### src/rtl/clk_switch_seq_pkg.sv
// clk_switch_pkg
// Shared types and encodings for the clock-switch sequencer.
//   state_t : sequencer FSM states
//   SRC_A / SRC_B : encoding of the selected clock source on sel_out / req_sel
package clk_switch_pkg;

    // The S_ prefix keeps S_GUARD from colliding with the GUARD parameter.
    typedef enum logic [2:0] {
        S_IDLE         = 3'd0,
        S_ISSUE        = 3'd1,
        S_WAIT_ASSERT  = 3'd2,
        S_WAIT_RELEASE = 3'd3,
        S_GUARD        = 3'd4
    } state_t;

    localparam logic SRC_A = 1'b1;
    localparam logic SRC_B = 1'b0;

endpackage

### src/rtl/clk_switch_seq_if.sv
// clk_switch_seq_if
// Bundles the requester handshake, the clock-select control/feedback and the
// error flag of clk_switch_seq.
//   master : environment side (requesters, select block feedback, err_clr)
//   slave  : the sequencer
interface clk_switch_seq_if #(
    parameter int NREQ = 2
);
    logic [NREQ-1:0] req;
    logic [NREQ-1:0] req_sel;
    logic [NREQ-1:0] ack;
    logic            ack_err;
    logic            sel_out;
    logic            sel_en;
    logic            sel_rst_in;
    logic            busy;
    logic            timeout_err;
    logic            err_clr;

    modport master (
        output req, req_sel, sel_rst_in, err_clr,
        input  ack, ack_err, sel_out, sel_en, busy, timeout_err
    );

    modport slave (
        input  req, req_sel, sel_rst_in, err_clr,
        output ack, ack_err, sel_out, sel_en, busy, timeout_err
    );
endinterface

### src/rtl/clk_switch_seq_sync2.sv
// sync2
// Two-flop single-bit synchronizer with a configurable reset value.
//   CLK, RST : destination clock, synchronous active-high reset
//   d        : asynchronous input
//   q        : synchronized output
module sync2 #(
    parameter logic RST_VAL = 1'b0
) (
    input  logic CLK,
    input  logic RST,
    input  logic d,
    output logic q
);
    logic meta;

    always_ff @(posedge CLK) begin
        if (RST) begin
            meta <= RST_VAL;
            q    <= RST_VAL;
        end else begin
            meta <= d;
            q    <= meta;
        end
    end
endmodule

### src/rtl/clk_switch_seq.sv
// clk_switch_seq
// Round-robin arbiter and sequencer for a two-source clock-select block.
// Grants one source-change request at a time, pulses SELECT_ENABLE, follows
// the select block's output reset through assert and release, then acks.
//   CLK, RST : control clock, synchronous active-high reset
//   bus      : requester handshake, select control/feedback, error flag
//
// state          | meaning
// S_IDLE         | arbitrating; same-source requests acked directly
// S_ISSUE        | sel_en pulse cycle; timer cleared
// S_WAIT_ASSERT  | waiting for the select block's output reset to assert
// S_WAIT_RELEASE | waiting for the output reset to release
// S_GUARD        | enforced idle gap after a switch, requests ignored
module clk_switch_seq
    import clk_switch_pkg::*;
#(
    parameter int NREQ     = 2,
    parameter int TIMEOUT  = 256,
    parameter int GUARD    = 4,
    parameter int ORST_LOW = 1
) (
    input  logic               CLK,
    input  logic               RST,
    clk_switch_seq_if.slave    bus
);
    localparam int IW = $clog2(NREQ);
    localparam int TW = $clog2(TIMEOUT) + 1;
    localparam int GW = $clog2(GUARD + 1);
    localparam logic [TW-1:0] TMAX  = TW'(TIMEOUT - 1);
    localparam logic [GW-1:0] GLAST = GW'((GUARD > 0) ? GUARD - 1 : 0);

    state_t          state;
    logic [IW-1:0]   ptr;
    logic [IW-1:0]   gidx;
    logic [TW-1:0]   timer;
    logic [GW-1:0]   gcnt;
    logic [NREQ-1:0] ack_q;
    logic            ack_err_q;
    logic            sel_out_q;
    logic            sel_en_q;
    logic            busy_q;
    logic            terr_q;

    logic            rst_sync;
    logic            rs;
    logic [IW-1:0]   g;
    logic            any_req;

    // Reset value is the raw "deasserted" level so rs reads 0 out of reset.
    sync2 #(.RST_VAL((ORST_LOW != 0) ? 1'b1 : 1'b0)) u_sync (
        .CLK (CLK),
        .RST (RST),
        .d   (bus.sel_rst_in),
        .q   (rst_sync)
    );

    assign rs = (ORST_LOW != 0) ? ~rst_sync : rst_sync;

    // First requester strictly after 'last', wrapping around.
    function automatic logic [IW-1:0] rr_pick(input logic [NREQ-1:0] r,
                                              input logic [IW-1:0]   last);
        logic [IW-1:0] pick;
        logic          found;
        int            idx;
        pick  = last;
        found = 1'b0;
        for (int i = 1; i <= NREQ; i++) begin
            idx = int'(last) + i;
            if (idx >= NREQ) idx = idx - NREQ;
            if (!found && r[IW'(idx)]) begin
                found = 1'b1;
                pick  = IW'(idx);
            end
        end
        return pick;
    endfunction

    assign g       = rr_pick(bus.req, ptr);
    assign any_req = |bus.req;

    always_ff @(posedge CLK) begin
        if (RST) begin
            state     <= S_IDLE;
            ptr       <= IW'(NREQ - 1);
            gidx      <= '0;
            timer     <= '0;
            gcnt      <= '0;
            ack_q     <= '0;
            ack_err_q <= 1'b0;
            sel_out_q <= SRC_B;
            sel_en_q  <= 1'b0;
            busy_q    <= 1'b0;
            terr_q    <= 1'b0;
        end else begin
            ack_q     <= '0;
            ack_err_q <= 1'b0;
            sel_en_q  <= 1'b0;
            // A timeout set later in this block overrides the clear.
            if (bus.err_clr) terr_q <= 1'b0;

            case (state)
                S_IDLE: begin
                    // Holding off while ack is up keeps a still-high req from
                    // being granted twice.
                    if (any_req && (ack_q == '0)) begin
                        ptr <= g;
                        if (bus.req_sel[g] == sel_out_q) begin
                            ack_q[g] <= 1'b1;
                        end else begin
                            gidx      <= g;
                            sel_out_q <= bus.req_sel[g];
                            sel_en_q  <= 1'b1;
                            busy_q    <= 1'b1;
                            state     <= S_ISSUE;
                        end
                    end
                end
                S_ISSUE: begin
                    timer <= '0;
                    state <= S_WAIT_ASSERT;
                end
                S_WAIT_ASSERT: begin
                    if (rs) begin
                        timer <= '0;
                        state <= S_WAIT_RELEASE;
                    end else if (timer == TMAX) begin
                        ack_q[gidx] <= 1'b1;
                        ack_err_q   <= 1'b1;
                        terr_q      <= 1'b1;
                        gcnt        <= GLAST;
                        state       <= S_GUARD;
                    end else if (timer != '1) begin
                        timer <= timer + TW'(1);
                    end
                end
                S_WAIT_RELEASE: begin
                    if (!rs) begin
                        ack_q[gidx] <= 1'b1;
                        gcnt        <= GLAST;
                        state       <= S_GUARD;
                    end else if (timer == TMAX) begin
                        ack_q[gidx] <= 1'b1;
                        ack_err_q   <= 1'b1;
                        terr_q      <= 1'b1;
                        gcnt        <= GLAST;
                        state       <= S_GUARD;
                    end else if (timer != '1) begin
                        timer <= timer + TW'(1);
                    end
                end
                S_GUARD: begin
                    if (gcnt == '0) begin
                        busy_q <= 1'b0;
                        state  <= S_IDLE;
                    end else begin
                        gcnt <= gcnt - GW'(1);
                    end
                end
                default: begin
                    busy_q <= 1'b0;
                    state  <= S_IDLE;
                end
            endcase
        end
    end

    assign bus.ack         = ack_q;
    assign bus.ack_err     = ack_err_q;
    assign bus.sel_out     = sel_out_q;
    assign bus.sel_en      = sel_en_q;
    assign bus.busy        = busy_q;
    assign bus.timeout_err = terr_q;
endmodule
### src/flat_wrapper.sv
// flat-port wrapper written by rule: the top's interface ports become plain ports
module clk_switch_seq_flat import clk_switch_pkg::*;
#(
    parameter int NREQ     = 2,
    parameter int TIMEOUT  = 256,
    parameter int GUARD    = 4,
    parameter int ORST_LOW = 1
)
  (CLK, RST, bus_req, bus_req_sel, bus_sel_rst_in, bus_err_clr, bus_ack, bus_ack_err, bus_sel_out, bus_sel_en, bus_busy, bus_timeout_err);
  clk_switch_seq_if #(.NREQ(NREQ)) bus_i ();
  input  logic CLK;
  input  logic RST;
  input wire logic [$bits(bus_i.req)-1:0] bus_req;
  input wire logic [$bits(bus_i.req_sel)-1:0] bus_req_sel;
  input wire logic [$bits(bus_i.sel_rst_in)-1:0] bus_sel_rst_in;
  input wire logic [$bits(bus_i.err_clr)-1:0] bus_err_clr;
  output wire logic [$bits(bus_i.ack)-1:0] bus_ack;
  output wire logic [$bits(bus_i.ack_err)-1:0] bus_ack_err;
  output wire logic [$bits(bus_i.sel_out)-1:0] bus_sel_out;
  output wire logic [$bits(bus_i.sel_en)-1:0] bus_sel_en;
  output wire logic [$bits(bus_i.busy)-1:0] bus_busy;
  output wire logic [$bits(bus_i.timeout_err)-1:0] bus_timeout_err;
  assign bus_i.req = bus_req;
  assign bus_i.req_sel = bus_req_sel;
  assign bus_i.sel_rst_in = bus_sel_rst_in;
  assign bus_i.err_clr = bus_err_clr;
  assign bus_ack = bus_i.ack;
  assign bus_ack_err = bus_i.ack_err;
  assign bus_sel_out = bus_i.sel_out;
  assign bus_sel_en = bus_i.sel_en;
  assign bus_busy = bus_i.busy;
  assign bus_timeout_err = bus_i.timeout_err;
  clk_switch_seq #(.NREQ(NREQ), .TIMEOUT(TIMEOUT), .GUARD(GUARD), .ORST_LOW(ORST_LOW)) u_core (.CLK(CLK), .RST(RST), .bus(bus_i));
endmodule
### config.mk
export PLATFORM = ihp-sg13g2
export DESIGN_NAME = clk_switch_seq_flat
export DESIGN_NICKNAME = d
export VERILOG_FILES = /design/src/rtl/clk_switch_seq_pkg.sv /design/src/rtl/clk_switch_seq_if.sv /design/src/rtl/clk_switch_seq_sync2.sv /design/src/rtl/clk_switch_seq.sv /design/src/flat_wrapper.sv
export SDC_FILE = /design/constraint.sdc
export NUM_CORES = 1
export LEC_CHECK = 0
export ABC_AREA = 1
export ABC_CLOCK_PERIOD_IN_PS = 1500
export BUFFER_PORTS_ARGS = -buffer_cell sg13g2_buf_2
export CELL_PAD_IN_SITES_DETAIL_PLACEMENT = 1
export CELL_PAD_IN_SITES_GLOBAL_PLACEMENT = 2
export CORE_MARGIN = 20
export CORE_UTILIZATION = 39
export CTS_BUF_LIST = sg13g2_buf_4
export CTS_CLUSTER_DIAMETER = 150
export DETAILED_ROUTE_END_ITERATION = 8
export PLACE_DENSITY = 0.85
export SYNTH_ARGS = -nofsm -noshare
export SYNTH_HDL_FRONTEND = slang
export SYNTH_SLANG_ARGS = --single-unit
### constraint.sdc
create_clock -name CLK -period 1.5 [get_ports CLK]
set_input_delay 0.075 -clock CLK [delete_from_list [all_inputs] [get_ports CLK]]
set_output_delay 0.075 -clock CLK [all_outputs]
set_load 0.05 [all_outputs]
==> insert_results.sql <==
INSERT INTO impl_metrics (metric_group, metric, value, unit) VALUES
('yosys', 'synth_area_per_cell', '14.4', 'um^2'),
('run', 'maxCapViolations', '0', ''),
('detailed_routing', 'dr_wl_metal4', '82', 'um'),
('critical_path', 'cp_data_arrival_time', '1430', 'ps'),
('cells_and_area', 'most_frequent_cells_in_the_layout', 'sg13g2_inv_1 (27), sg13g2_nand2_1 (26), sg13g2_dfrbpq_1 (26), sg13g2_tiehi (26), sg13g2_a21oi_1 (20)', ''),
('floorplanning', 'io_pins', '15', ''),
('floorplanning', 'floorplan.core_area', '0.00613', 'mm^2'),
('detailed_routing', 'routed-wl-metal3', '1920', 'um'),
('detailed_routing', 'antenna_left', '0', ''),
('detailed_routing', 'drt-metal2-wl', '2850', 'um'),
('critical_path', 'critPathMaxFanout', '5', ''),
('run_status', 'run_status', 'completed', ''),
('clocking', 'cts_hold_buffers', '0', ''),
('detailed_routing', 'avgRoutedWirePerCell', '21.4', 'um'),
('detailed_routing', 'drc', '0', ''),
('timing', 'maxSlewHeadroom', '88.7', '%'),
('place', 'place.detailed.hpwl', '3970', 'um'),
('detailed_routing', 'detailedRoute.firstIterationViolations', '67', ''),
('clocking', 'post_cts.repair.setup_buffers', '0', ''),
('detailed_routing', 'routed_wl', '4860', 'um'),
('yosys', 'post-synth-top-area-fraction', '49.3', '%'),
('yosys', 'synth_seq_area_share', '49.3', '%'),
('yosys', 'yosys_warn_count', '1', ''),
('yosys', 'synth.distinct_cells', '24', ''),
('critical_path', 'setup.reg_to_reg.worst_slack', '150', 'ps'),
('yosys', 'synth_ff_type', 'sg13g2_dfrbpq_1', ''),
('clocking', 'clkTransAtPathRegs', '50', 'ps'),
('clocking', 'clockBufferDepth', '2', ''),
('floorplanning', 'n_tap_cell', '0', ''),
('pwr', 'vdd_ir_max', '3.20', 'mV'),
('clocking', 'cts_tree', 'built', ''),
('worst_hold_path', 'worst_hold_startpoint', 'bus_sel_rst_in', ''),
('clocking', 'resize_count_post_cts', '0', ''),
('clocking', 'tritoncts_num_sinks', '26', ''),
('timing', 'finalHoldWorstSlack', '38.3', 'ps'),
('cells_and_area', 'area_growth_syn_to_layout', '15.7', '%'),
('worst_hold_path', 'hold_path_class', 'in2reg', ''),
('cells_and_area', 'inserted_diodes', '0', ''),
('critical_path', 'data_required_critical_path', '1580', 'ps'),
('place', 'gpl_congestion', '0.463', ''),
('timing', 'setup_tns', '0', 'ps'),
('critical_path', 'regToRegStartpoint', 'u_core.timer[0]', ''),
('yosys', 'mappedNetlistArea', '0.00259', 'mm^2'),
('pwr', 'power_density', '650', 'mW/mm^2'),
('critical_path', 'end_kind', 'flip-flop', ''),
('timing', 'transition_time_of_the_tightest_slew_check_pin', '283', 'ps'),
('timing', 'fmax', '740', 'MHz'),
('timing', 'finalHoldViolCount', '0', ''),
('floorplanning', 'die-width', '121', 'um'),
('global_routing', 'grt_antenna_before_repair', '0', ''),
('timing', 'finalMaxSlewViolations', '0', ''),
('yosys', 'post_synth_main_area_contributors', 'sg13g2_dfrbpq_1 (49%), sg13g2_nand2_1 (7.3%), sg13g2_a21oi_1 (7.0%)', ''),
('floorplanning', 'floorplan.rows', '20', ''),
('pwr', 'static-leakage-power', '182', 'nW'),
('clocking', 'clkLatencyLatePin', '200', 'ps'),
('critical_path', 'critical_path_class', 'reg2reg', ''),
('place', 'buffer_ports.inserted', '14', ''),
('detailed_routing', 'route.vias.total', '1237', ''),
('yosys', 'ys_ff_latch', '26', ''),
('cells_and_area', 'fraction_of_final_layout_cells_with_drive_strength_greater_than_1', '15.4', '%'),
('critical_path', 'startpoint_type', 'flip-flop', ''),
('critical_path', 'worstRegToRegCells', '7', ''),
('cells_and_area', 'most_common_cell_after_layout_fill_and_taps_aside', 'sg13g2_inv_1', ''),
('cells_and_area', 'final_net_count', '235', ''),
('global_routing', 'track_usage', '4.95', '%'),
('floorplanning', 'design.die.area', '0.0147', 'mm^2'),
('critical_path', 'critical_path_s_largest_stage_delay', '280', 'ps'),
('clocking', 'cts_htree_levels', '2', ''),
('global_routing', 'grt_overflow', '0', ''),
('critical_path', 'critical_path.reg2reg.endpoint', 'u_core.state[1]', ''),
('timing', 'setup_viol', '0', '');
## how the worst max path moves through the flow
stage	startpoint	to	slack [ps]	depth (start not counted)
global placement	u_core.timer[0]	u_core.state[1]	240	7
floorplan	u_core.timer[0]	u_core.gcnt[1]	420	10
global route	u_core.timer[0]	u_core.state[0]	3	7
detailed placement	u_core.timer[0]	u_core.state[1]	160	7
CTS	u_core.timer[0]	u_core.state[1]	140	7
finish	u_core.timer[0]	u_core.state[1]	150	7
## state kept, by name, indices dropped and copies added (netlist names)
register / flops
u_core.gcnt: 3
u_core.state: 3
u_core.timer: 9
u_core.bus.sel_out: 1
u_core.bus.ack: 2
u_core.ptr: 1
u_core.bus.ack_err: 1
u_core.bus.timeout_err: 1
u_core.bus.sel_en: 1
u_core.u_sync.meta: 1
u_core.u_sync.q: 1
u_core.gidx: 1
u_core.bus.busy: 1
## layer usage
| layer | share of wire (%) | up-vias | track usage, % |
|---|---|---|---|
| Metal4 | 1.7 | 0 | 0 |
| Metal2 | 59 | 548 | 13.5 |
| Metal1 | - | 676 | - |
| Metal3 | 40 | 13 | 7.13 |
| Metal5 | 0 | - | 0 |
## per-stage QoR
step | setup slack (ps) | instances | util (%) | total power [mW]
finish | 149 | 227 | 48.8 | 1.95
global route | 2.62 | 227 | 48.8 | 2.06
CTS | 143 | 227 | 48.8 | 1.97
detailed placement | 163 | 220 | 47.4 | 1.68
global placement | 239 | 220 | 47.4 | 1.66
floorplan | 425 | 204 | - | 1.53
## synthesized netlist by cell type (all sizes together), types with 2 or more instances
cell type,instances
xnor2,2
inv,26
buf,2
xor2,3
nor3,8
nand2,31
nand2b,4
o21ai,17
dfrbpq,26
nand3,10
a21oi,21
nor2b,3
nor2,20
## report_power, final
part	internal, mW	total (mW)	switching, mW
sequential	1.07	1.13	0.0601
combinational	0.176	0.534	0.357
clock	0.127	0.280	0.152
total	1.38	1.95	0.570
## final cells by class
class	count	area, um^2
fillers	460	3140
flip-flops and latches	26	1270
multi-input cells	124	1150
tie cells	26	189
repair buffers	18	156
inverters	26	143
clock buffers	5	72.6
clock inverters	2	10.9
## worst max-delay path, delay by kind of cell, from the launching register on
family / cells / cell delay [ps]
compound gates: 1 / 120
simple gates: 5 / 770
flops: 1 / 240
buf+inv: 1 / 100
## logic make-up after synthesis
logic type	count (synthesis)	synth area share [%]
compound gates	41	15.0
xor+xnor	5	2.81
buf+inv	28	6.11
flops	26	49.3
other cells	1	0.281
simple gates	78	26.5
No activity file was read; power rests on OpenSTA's default activity.
